==> src/rtl/cache_set_if.sv <==
// rtl/cache_set_if.sv - request/response and flush bus of one cache set
// Purpose : groups every cache_set signal except clk/rst.
// Ports   : lookup_en/write_en/way_in/tag_in/offset_in/valid_in/dirty_in/byte_en/data_in
//           and flush_start/flush_ready are driven by the master.
//           hit/hit_way/data_out/victim_* and flush_busy/flush_valid/flush_way/flush_tag
//           are driven by the cache set (slave).
interface cache_set_if #(
    parameter int WAYS         = 4,
    parameter int TAG_WIDTH    = 20,
    parameter int OFFSET_WIDTH = 4
);
    localparam int WB = $clog2(WAYS);

    logic                    lookup_en;
    logic                    write_en;
    logic [WB-1:0]           way_in;
    logic [TAG_WIDTH-1:0]    tag_in;
    logic [OFFSET_WIDTH-1:0] offset_in;
    logic                    valid_in;
    logic                    dirty_in;
    logic [3:0]              byte_en;
    logic [31:0]             data_in;
    logic                    hit;
    logic [WB-1:0]           hit_way;
    logic [31:0]             data_out;
    logic [WB-1:0]           victim_way;
    logic                    victim_dirty;
    logic [TAG_WIDTH-1:0]    victim_tag;
    logic                    flush_start;
    logic                    flush_ready;
    logic                    flush_busy;
    logic                    flush_valid;
    logic [WB-1:0]           flush_way;
    logic [TAG_WIDTH-1:0]    flush_tag;

    modport master (
        output lookup_en, write_en, way_in, tag_in, offset_in, valid_in, dirty_in,
               byte_en, data_in, flush_start, flush_ready,
        input  hit, hit_way, data_out, victim_way, victim_dirty, victim_tag,
               flush_busy, flush_valid, flush_way, flush_tag
    );

    modport slave (
        input  lookup_en, write_en, way_in, tag_in, offset_in, valid_in, dirty_in,
               byte_en, data_in, flush_start, flush_ready,
        output hit, hit_way, data_out, victim_way, victim_dirty, victim_tag,
               flush_busy, flush_valid, flush_way, flush_tag
    );
endinterface

==> src/rtl/cache_set.sv <==
// rtl/cache_set.sv - one N-way cache set with lookup, byte write, victim select and flush walk
// Purpose : tag/valid/dirty/data storage for WAYS ways, registered lookup results,
//           replacement candidate and a dirty-line flush walker.
// Ports   : clk, rst (async active-high), bus (cache_set_if.slave, see interface file).
// Option  : CACHE_SET_LRU_EN selects true LRU ages; otherwise a round-robin pointer
//           that advances on lookup misses.
module cache_set #(
    parameter int WAYS         = 4,
    parameter int TAG_WIDTH    = 20,
    parameter int OFFSET_WIDTH = 4
) (
    input  logic        clk,
    input  logic        rst,
    cache_set_if.slave  bus
);
    localparam int WB    = $clog2(WAYS);
    localparam int WORDS = 1 << OFFSET_WIDTH;
    localparam logic [WB-1:0] LAST_WAY = WB'(WAYS - 1);

    typedef enum logic [1:0] {S_IDLE, S_SCAN, S_OFFER} state_t;

    state_t               state_q, state_d;
    logic [WB-1:0]        scan_q, scan_d;
    logic [WAYS-1:0]      valid_q, valid_d;
    logic [WAYS-1:0]      dirty_q, dirty_d;
    logic [TAG_WIDTH-1:0] tag_q [WAYS];
    logic [TAG_WIDTH-1:0] tag_d [WAYS];
    logic [31:0]          data_q [WAYS][WORDS];

    logic                 hit_q, hit_d;
    logic [WB-1:0]        hit_way_q, hit_way_d;
    logic [31:0]          data_out_q, data_out_d;
    logic [WB-1:0]        victim_way_q, victim_way_d;
    logic                 victim_dirty_q, victim_dirty_d;
    logic [TAG_WIDTH-1:0] victim_tag_q, victim_tag_d;

    logic                 match_any, free_any, wr_go;
    logic [WB-1:0]        match_way, free_way, repl_way;

    // Writes are locked out for the whole flush so the walker never races a refill.
    assign wr_go = bus.write_en && (state_q == S_IDLE);

    // Downward scan leaves the lowest matching / lowest invalid index.
    always_comb begin
        match_any = 1'b0;
        match_way = '0;
        free_any  = 1'b0;
        free_way  = '0;
        for (int i = WAYS - 1; i >= 0; i--) begin
            if (valid_q[i] && (tag_q[i] == bus.tag_in)) begin
                match_any = 1'b1;
                match_way = WB'(i);
            end
            if (!valid_q[i]) begin
                free_any = 1'b1;
                free_way = WB'(i);
            end
        end
    end

`ifdef CACHE_SET_LRU_EN
    logic [WB-1:0] age_q [WAYS];
    logic [WB-1:0] age_d [WAYS];
    logic [WB-1:0] pivot_a, pivot_b;

    // A lookup hit is applied before a same-cycle write; the reported victim
    // reflects the ages after both updates.
    always_comb begin
        age_d   = age_q;
        pivot_a = '0;
        pivot_b = '0;
        if (bus.lookup_en && match_any) begin
            pivot_a = age_d[match_way];
            for (int j = 0; j < WAYS; j++)
                if (age_d[j] < pivot_a) age_d[j] = age_d[j] + 1'b1;
            age_d[match_way] = '0;
        end
        if (wr_go) begin
            pivot_b = age_d[bus.way_in];
            for (int j = 0; j < WAYS; j++)
                if (age_d[j] < pivot_b) age_d[j] = age_d[j] + 1'b1;
            age_d[bus.way_in] = '0;
        end
        repl_way = '0;
        for (int j = 0; j < WAYS; j++)
            if (age_d[j] == LAST_WAY) repl_way = WB'(j);
    end

    always_ff @(posedge clk or posedge rst) begin
        if (rst) begin
            for (int i = 0; i < WAYS; i++) age_q[i] <= WB'(i);
        end else begin
            age_q <= age_d;
        end
    end
`else
    logic [WB-1:0] ptr_q, ptr_d;

    // WAYS is a power of two, so the natural wrap is the modulo.
    always_comb begin
        ptr_d = ptr_q;
        if (bus.lookup_en && !match_any) ptr_d = ptr_q + 1'b1;
        repl_way = ptr_d;
    end

    always_ff @(posedge clk or posedge rst) begin
        if (rst) ptr_q <= '0;
        else     ptr_q <= ptr_d;
    end
`endif

    always_comb begin
        valid_d        = valid_q;
        dirty_d        = dirty_q;
        tag_d          = tag_q;
        state_d        = state_q;
        scan_d         = scan_q;
        hit_d          = hit_q;
        hit_way_d      = hit_way_q;
        data_out_d     = data_out_q;
        victim_way_d   = victim_way_q;
        victim_dirty_d = victim_dirty_q;
        victim_tag_d   = victim_tag_q;

        // Lookup always sees the state from before this cycle's write.
        if (bus.lookup_en) begin
            hit_d          = match_any;
            hit_way_d      = match_any ? match_way : '0;
            data_out_d     = match_any ? data_q[match_way][bus.offset_in] : 32'h0;
            victim_way_d   = free_any ? free_way : repl_way;
            victim_dirty_d = dirty_q[victim_way_d];
            victim_tag_d   = tag_q[victim_way_d];
        end

        if (wr_go) begin
            valid_d[bus.way_in] = bus.valid_in;
            dirty_d[bus.way_in] = bus.dirty_in;
            tag_d[bus.way_in]   = bus.tag_in;
        end

        case (state_q)
            S_IDLE: begin
                if (bus.flush_start) begin
                    state_d = S_SCAN;
                    scan_d  = '0;
                end
            end
            S_SCAN: begin
                if (valid_q[scan_q] && dirty_q[scan_q]) begin
                    state_d = S_OFFER;
                end else begin
                    valid_d[scan_q] = 1'b0;
                    if (scan_q == LAST_WAY) state_d = S_IDLE;
                    else                    scan_d  = scan_q + 1'b1;
                end
            end
            S_OFFER: begin
                if (bus.flush_ready) begin
                    valid_d[scan_q] = 1'b0;
                    dirty_d[scan_q] = 1'b0;
                    if (scan_q == LAST_WAY) begin
                        state_d = S_IDLE;
                    end else begin
                        state_d = S_SCAN;
                        scan_d  = scan_q + 1'b1;
                    end
                end
            end
            default: state_d = S_IDLE;
        endcase
    end

    always_ff @(posedge clk or posedge rst) begin
        if (rst) begin
            state_q        <= S_IDLE;
            scan_q         <= '0;
            valid_q        <= '0;
            dirty_q        <= '0;
            for (int i = 0; i < WAYS; i++) tag_q[i] <= '0;
            hit_q          <= 1'b0;
            hit_way_q      <= '0;
            data_out_q     <= '0;
            victim_way_q   <= '0;
            victim_dirty_q <= 1'b0;
            victim_tag_q   <= '0;
        end else begin
            state_q        <= state_d;
            scan_q         <= scan_d;
            valid_q        <= valid_d;
            dirty_q        <= dirty_d;
            tag_q          <= tag_d;
            hit_q          <= hit_d;
            hit_way_q      <= hit_way_d;
            data_out_q     <= data_out_d;
            victim_way_q   <= victim_way_d;
            victim_dirty_q <= victim_dirty_d;
            victim_tag_q   <= victim_tag_d;
        end
    end

    // Data words carry no reset; valid bits decide whether they are meaningful.
    always_ff @(posedge clk) begin
        if (wr_go) begin
            for (int b = 0; b < 4; b++)
                if (bus.byte_en[b])
                    data_q[bus.way_in][bus.offset_in][8*b +: 8] <= bus.data_in[8*b +: 8];
        end
    end

    assign bus.hit          = hit_q;
    assign bus.hit_way      = hit_way_q;
    assign bus.data_out     = data_out_q;
    assign bus.victim_way   = victim_way_q;
    assign bus.victim_dirty = victim_dirty_q;
    assign bus.victim_tag   = victim_tag_q;
    // Flush outputs decode straight from state so an async reset drops them at once.
    assign bus.flush_busy   = (state_q != S_IDLE);
    assign bus.flush_valid  = (state_q == S_OFFER);
    assign bus.flush_way    = (state_q == S_OFFER) ? scan_q : '0;
    assign bus.flush_tag    = (state_q == S_OFFER) ? tag_q[scan_q] : '0;
endmodule

==> src/flat_wrapper.sv <==
// flat-port wrapper written by rule: the top's interface ports become plain ports
module cache_set_flat 
#(
    parameter int WAYS         = 4,
    parameter int TAG_WIDTH    = 20,
    parameter int OFFSET_WIDTH = 4
)
  (clk, rst, bus_lookup_en, bus_write_en, bus_way_in, bus_tag_in, bus_offset_in, bus_valid_in, bus_dirty_in, bus_byte_en, bus_data_in, bus_flush_start, bus_flush_ready, bus_hit, bus_hit_way, bus_data_out, bus_victim_way, bus_victim_dirty, bus_victim_tag, bus_flush_busy, bus_flush_valid, bus_flush_way, bus_flush_tag);
  cache_set_if #(.WAYS(WAYS), .TAG_WIDTH(TAG_WIDTH), .OFFSET_WIDTH(OFFSET_WIDTH)) bus_i ();
  input  logic clk;
  input  logic rst;
  input wire logic [$bits(bus_i.lookup_en)-1:0] bus_lookup_en;
  input wire logic [$bits(bus_i.write_en)-1:0] bus_write_en;
  input wire logic [$bits(bus_i.way_in)-1:0] bus_way_in;
  input wire logic [$bits(bus_i.tag_in)-1:0] bus_tag_in;
  input wire logic [$bits(bus_i.offset_in)-1:0] bus_offset_in;
  input wire logic [$bits(bus_i.valid_in)-1:0] bus_valid_in;
  input wire logic [$bits(bus_i.dirty_in)-1:0] bus_dirty_in;
  input wire logic [$bits(bus_i.byte_en)-1:0] bus_byte_en;
  input wire logic [$bits(bus_i.data_in)-1:0] bus_data_in;
  input wire logic [$bits(bus_i.flush_start)-1:0] bus_flush_start;
  input wire logic [$bits(bus_i.flush_ready)-1:0] bus_flush_ready;
  output wire logic [$bits(bus_i.hit)-1:0] bus_hit;
  output wire logic [$bits(bus_i.hit_way)-1:0] bus_hit_way;
  output wire logic [$bits(bus_i.data_out)-1:0] bus_data_out;
  output wire logic [$bits(bus_i.victim_way)-1:0] bus_victim_way;
  output wire logic [$bits(bus_i.victim_dirty)-1:0] bus_victim_dirty;
  output wire logic [$bits(bus_i.victim_tag)-1:0] bus_victim_tag;
  output wire logic [$bits(bus_i.flush_busy)-1:0] bus_flush_busy;
  output wire logic [$bits(bus_i.flush_valid)-1:0] bus_flush_valid;
  output wire logic [$bits(bus_i.flush_way)-1:0] bus_flush_way;
  output wire logic [$bits(bus_i.flush_tag)-1:0] bus_flush_tag;
  assign bus_i.lookup_en = bus_lookup_en;
  assign bus_i.write_en = bus_write_en;
  assign bus_i.way_in = bus_way_in;
  assign bus_i.tag_in = bus_tag_in;
  assign bus_i.offset_in = bus_offset_in;
  assign bus_i.valid_in = bus_valid_in;
  assign bus_i.dirty_in = bus_dirty_in;
  assign bus_i.byte_en = bus_byte_en;
  assign bus_i.data_in = bus_data_in;
  assign bus_i.flush_start = bus_flush_start;
  assign bus_i.flush_ready = bus_flush_ready;
  assign bus_hit = bus_i.hit;
  assign bus_hit_way = bus_i.hit_way;
  assign bus_data_out = bus_i.data_out;
  assign bus_victim_way = bus_i.victim_way;
  assign bus_victim_dirty = bus_i.victim_dirty;
  assign bus_victim_tag = bus_i.victim_tag;
  assign bus_flush_busy = bus_i.flush_busy;
  assign bus_flush_valid = bus_i.flush_valid;
  assign bus_flush_way = bus_i.flush_way;
  assign bus_flush_tag = bus_i.flush_tag;
  cache_set #(.WAYS(WAYS), .TAG_WIDTH(TAG_WIDTH), .OFFSET_WIDTH(OFFSET_WIDTH)) u_core (.clk(clk), .rst(rst), .bus(bus_i));
endmodule
==> config.mk <==
export PLATFORM = asap7
export DESIGN_NAME = cache_set_flat
export DESIGN_NICKNAME = d
export VERILOG_FILES = /design/src/rtl/cache_set_if.sv /design/src/rtl/cache_set.sv /design/src/flat_wrapper.sv
export SDC_FILE = /design/constraint.sdc
export NUM_CORES = 2
export LEC_CHECK = 0
export BUFFER_PORTS_ARGS = -buffer_cell BUFx2_ASAP7_75t_R
export CELL_PAD_IN_SITES_DETAIL_PLACEMENT = 0
export CELL_PAD_IN_SITES_GLOBAL_PLACEMENT = 1
export CORE_MARGIN = 1.5
export CORE_UTILIZATION = 51
export CORNER = BC
export CTS_CLUSTER_SIZE = 25
export DETAILED_ROUTE_END_ITERATION = 16
export PLACE_DENSITY = 0.92
export SLEW_MARGIN = 20
export SYNTH_ARGS = -nofsm -noshare
export SYNTH_HDL_FRONTEND = slang
export SYNTH_SLANG_ARGS = --single-unit
==> constraint.sdc <==
# times in ps, capacitances in fF
create_clock -name clk -period 460 [get_ports clk]
set_clock_uncertainty 15 [all_clocks]
set_input_delay 92 -clock clk [delete_from_list [all_inputs] [get_ports clk]]
set_output_delay 92 -clock clk [all_outputs]
set_load 0.5 [all_outputs]
==> metrics.md <==
| Metric | Value |
|---|---|
| Area share of fa/ha/maj cells after synthesis | `0%` |
| Class of the most critical setup path | `flop to flop` |
| Number of antenna diodes | `0` |
| Worst vdd ir | `0.00764 V` |
| Max_slew headroom | `between 10% and 20%` |
| Detailed Routing Iterations Pass 1 | `8` |
| Ys flop type | `DFFHQNx1` |
| Synthesized netlist cell count | `12171` |
| R2R Path Start | `u_core.tag_q[58]` |
| Final-report setup violation count | `0` |
| CTS tree | `built` |
| Area fraction in compound gates after synthesis | `27.2%` |
| Slew @ Worst Pin | `around 270 ps` |
| Area delta synth->final | `4.82%` |
| Initial Util | `51.3%` |
| Status | `completed` |
| Yosys warning total | `1` |
| # rows | `between 200 and 250` |
| Antenna viol nets, final | `0` |
| Register area share after synthesis | `41.2%` |
| CP Capture Type | `flop` |
| Pleak | `1220 nW` |
| Post-DP HPWL | `~33000 um` |
| WHS Path Cells | `2` |
| Drt total wl | `48000 um` |
| RSZ-0062 raised after global routing | `false` |
| Mapped Avg Cell Area | `around 0.13 um^2` |
| Fin. Hold Viols | `0` |
| Die area | `3460 um^2` |
| Post_cts resized | `0` |
| Total power draw | `0.0207 W` |
| WL/cell | `3.80 um` |
| Reg2reg setup slack | `1 ps` |
| CTS Buf Count | `110` |
| Die width | `58.8 um` |
| Worst path required time | `512 ps` |
| Reg2reg end | `u_core.bus.data_out[27]` |
| Hold slack final | `11.4 ps` |
| Gr ovfl total | `0` |
| Share of layout cells above drive strength 1 | `between 30% and 40%` |
| DR vias/cell | `9.61` |
| Clk buf depth | `3` |
| Port Buffer Count | `151` |
| Die height | `58.8 um` |
| Final Max Tran Viols | `0` |
| H-tree levels | `3` |
| Maximum clock frequency | `2.18 GHz` |
| Final min period | `459 ps` |
| DRT iter0 DRCs | `3558` |
| Final GP Congestion | `~0.64` |
| XOR/XNOR Fraction of Synth Area | `0.720%` |
| Overall Global Routing Usage | `between 10% and 20%` |
| Clk Latency, worst-skew pair | `102 ps` |
| Io pins | `around 150` |
| Largest family of logic cells by synthesized area | `compound AO/OA/AOI/OAI gates` |
| Floorplan Core Area | `3100 um^2` |
| Nets | `11980` |
| Post-synthesis simple-gate area fraction | `23.5%` |
| Register clock-pin slew on the reported worst setup and hold paths | `15 ps` |
| First-pass GRT wire length | `66900 um` |
| CP Data Arrival Time | `511 ps` |
| Crit start category | `flop` |
| Vias in the first global route | `~100k` |
| HP Class | `primary input to flop` |
| PwrDens | `approximately 12000 nW/um^2` |
| Hold path startpoint | `bus_data_in[28]` |
| DRC | `0` |
| Buffer type at the clock tree root | `BUFx16f` |
| Reg2reg path depth | `14` |
| # Max-Cap Violations | `0` |
| # clock sinks | `2200` |
| Crit Path Max Fanout | `18` |
| Largest net degree at the start of global routing | `65` |
| Hold worst-path end | `u_core.data_q[0][220]` |
| #FFs+latches synth | `2200` |
| Synthesized area | `1590 um^2` |
| Crit path launch | `u_core.tag_q[58]` |
| Routed vias | `around 120k` |
| Share of synthesized registers carrying an async set or reset | `6.91%` |
| Final cycle utilization of the critical path | `99.7%` |
| Unique masters post-synth | `49` |
-- cells in the final DEF, fill, tap and decap left out, types with 12 or more instances in the layout --
master / instances
AND5x1: 12
BUFx4f: 17
BUFx24: 120
INVx3: 14
AOI21x1: 40
DFFASRHQNx1: 152
OA211x2: 213
TIEHIx1: 152
OA21x2: 2267
NAND2x1: 1877
OAI21x1: 74
OR4x1: 91
BUFx6f: 240
AND2x2: 292
AND4x1: 113
AO221x1: 282
XNOR2x2: 27
BUFx12: 24
BUFx3: 498
AO32x1: 30
OR3x1: 621
NOR2x1: 353
AO22x1: 16
BUFx2: 181
OA22x2: 35
OAI22x1: 47
AND3x1: 620
OA221x2: 16
OA222x2: 92
XOR2x2: 40
DFFHQNx1: 2048
INVx1: 234
OR2x2: 176
AO21x1: 841
OR5x1: 26
AOI211x1: 19
-- area by class of cell --
type / instances / area, um^2
clock buffers: 176 / 61.8
clock inverters: 30 / 4.46
fillers: 14276 / 1440
inverters: 236 / 10.4
multi-input cells: 8297 / 819
flip-flops and latches: 2200 / 655
well taps: 620 / 18.1
tie cells: 152 / 6.65
repair buffers: 913 / 92.3
-- per-stage QoR --
step           cell area, um^2  worst slack [ps]  utilization [%]  std cells  TNS [ps]
2_1_floorplan             1600              29.5                -      12322         0
4_1_cts                   1670              1.56             53.7      12617         0
3_5_place_dp              1600             -36.0             51.5      12391     -1176
5_1_grt                   1670             0.662             53.7      12624         0
3_3_place_gp              1600             -36.8             51.5      12391     -1117
6_report                  1670              1.33             53.7      12624         0
-- per-layer routing --
layer  wire length (um)  track usage, %  vias up
M1                    -               -    41367
M2                14500            34.8    66254
M3                22600            31.6    12315
M4                 8990            6.92     1337
M5                 1840            3.65       69
M6                   91          0.0443        4
M7                   10          0.0285        -
-- critical path, cell delays in order (launching register included) --
cell	delay (ps)
DFFASRHQNx1	56
BUFx3	23
XOR2x2	24
AND5x1	35
AND3x1	28
BUFx3	17
NAND3x1	11
OA21x2	31
BUFx6f	23
OA21x2	29
OR3x1	20
OA211x2	25
OR4x1	30
OA211x2	25
OAI22x1	11
-- report_power, final --
group | internal [W] | switching, W
Combinational | 0.00241 | 0.00181
Sequential | 0.00886 | 0.000853
Clock | 0.00408 | 0.00272
Total | 0.0154 | 0.00538
-- how the worst max path moves through the flow --
stage	endpoint	slack [ps]
6_report	u_core.bus.data_out[27]	1
5_1_grt	u_core.bus.data_out[24]	0.7
4_1_cts	u_core.bus.data_out[7]	2
3_5_place_dp	u_core.bus.data_out[5]	-36
3_3_place_gp	u_core.bus.data_out[5]	-37
2_1_floorplan	u_core.bus.data_out[29]	30
-- repair_timing --
action	4_1_cts	5_1_grt
setup buffers	0	3
hold buffers	20	0
hold endpoints to repair	52	0
endpoints found under the setup margin	0	1
-- synth_stat cells, types with 2 or more instances --
library cell,count,area share (%)
BUFx12f,2,0.033
BUFx4f,7,0.051
OR4x1,91,0.58
NAND3x1,7,0.071
NAND2x1,1885,10
AOI221x1,6,0.077
XNOR2x1,3,0.033
AND3x1,622,3.4
AND2x4,2,0.018
AO21x1,842,4.6
AO22x2,2,0.018
BUFx2,1344,6.2
AND2x2,292,1.6
AO21x2,3,0.019
AND5x1,12,0.088
DFFASRHQNx1,152,3.6
AO221x1,282,2.6
BUFx6f,16,0.15
OR2x2,176,0.97
AO31x2,6,0.088
OR5x1,26,0.19
OA33x2,3,0.028
OA221x2,16,0.23
AO32x1,33,0.24
AOI211x1,19,0.21
AOI21x1,40,0.29
XOR2x2,40,0.40
OR3x1,623,3.4
OA222x2,92,1.0
AND4x1,113,0.73
BUFx3,68,0.37
INVx1,236,0.65
OAI21x1,74,0.54
XNOR2x2,27,0.27
OA211x2,213,1.6
NOR2x1,353,1.9
AOI22x1,7,0.064
DFFHQNx1,2048,38
OAI22x1,47,0.43
NOR3x1,9,0.091
OA21x2,2267,15
AO22x1,16,0.13
OA22x2,35,0.32
OA31x2,9,0.12
-- cell families (layout without fill, tap and decap cells) --
logic type / after synthesis / count (layout)
flops: 2200 / 2200
xor+xnor: 71 / 71
compound gates: 4014 / 4014
simple gates: 4212 / 4212
buf+inv: 1673 / 1355
other cells: 1 / 152
-- registers in the layout, indices dropped and copies added (netlist names) --
name,count
u_core.scan_q,2
u_core.state_q,2
u_core.bus.hit_way,2
u_core.bus.victim_way,2
u_core.bus.victim_tag,20
u_core.ptr_q,2
u_core.bus.hit,1
u_core.bus.data_out,32
u_core.bus.victim_dirty,1
u_core.data_q,2048
u_core.valid_q,4
u_core.dirty_q,4
u_core.tag_q,80
No activity file was read; power rests on OpenSTA's default activity.
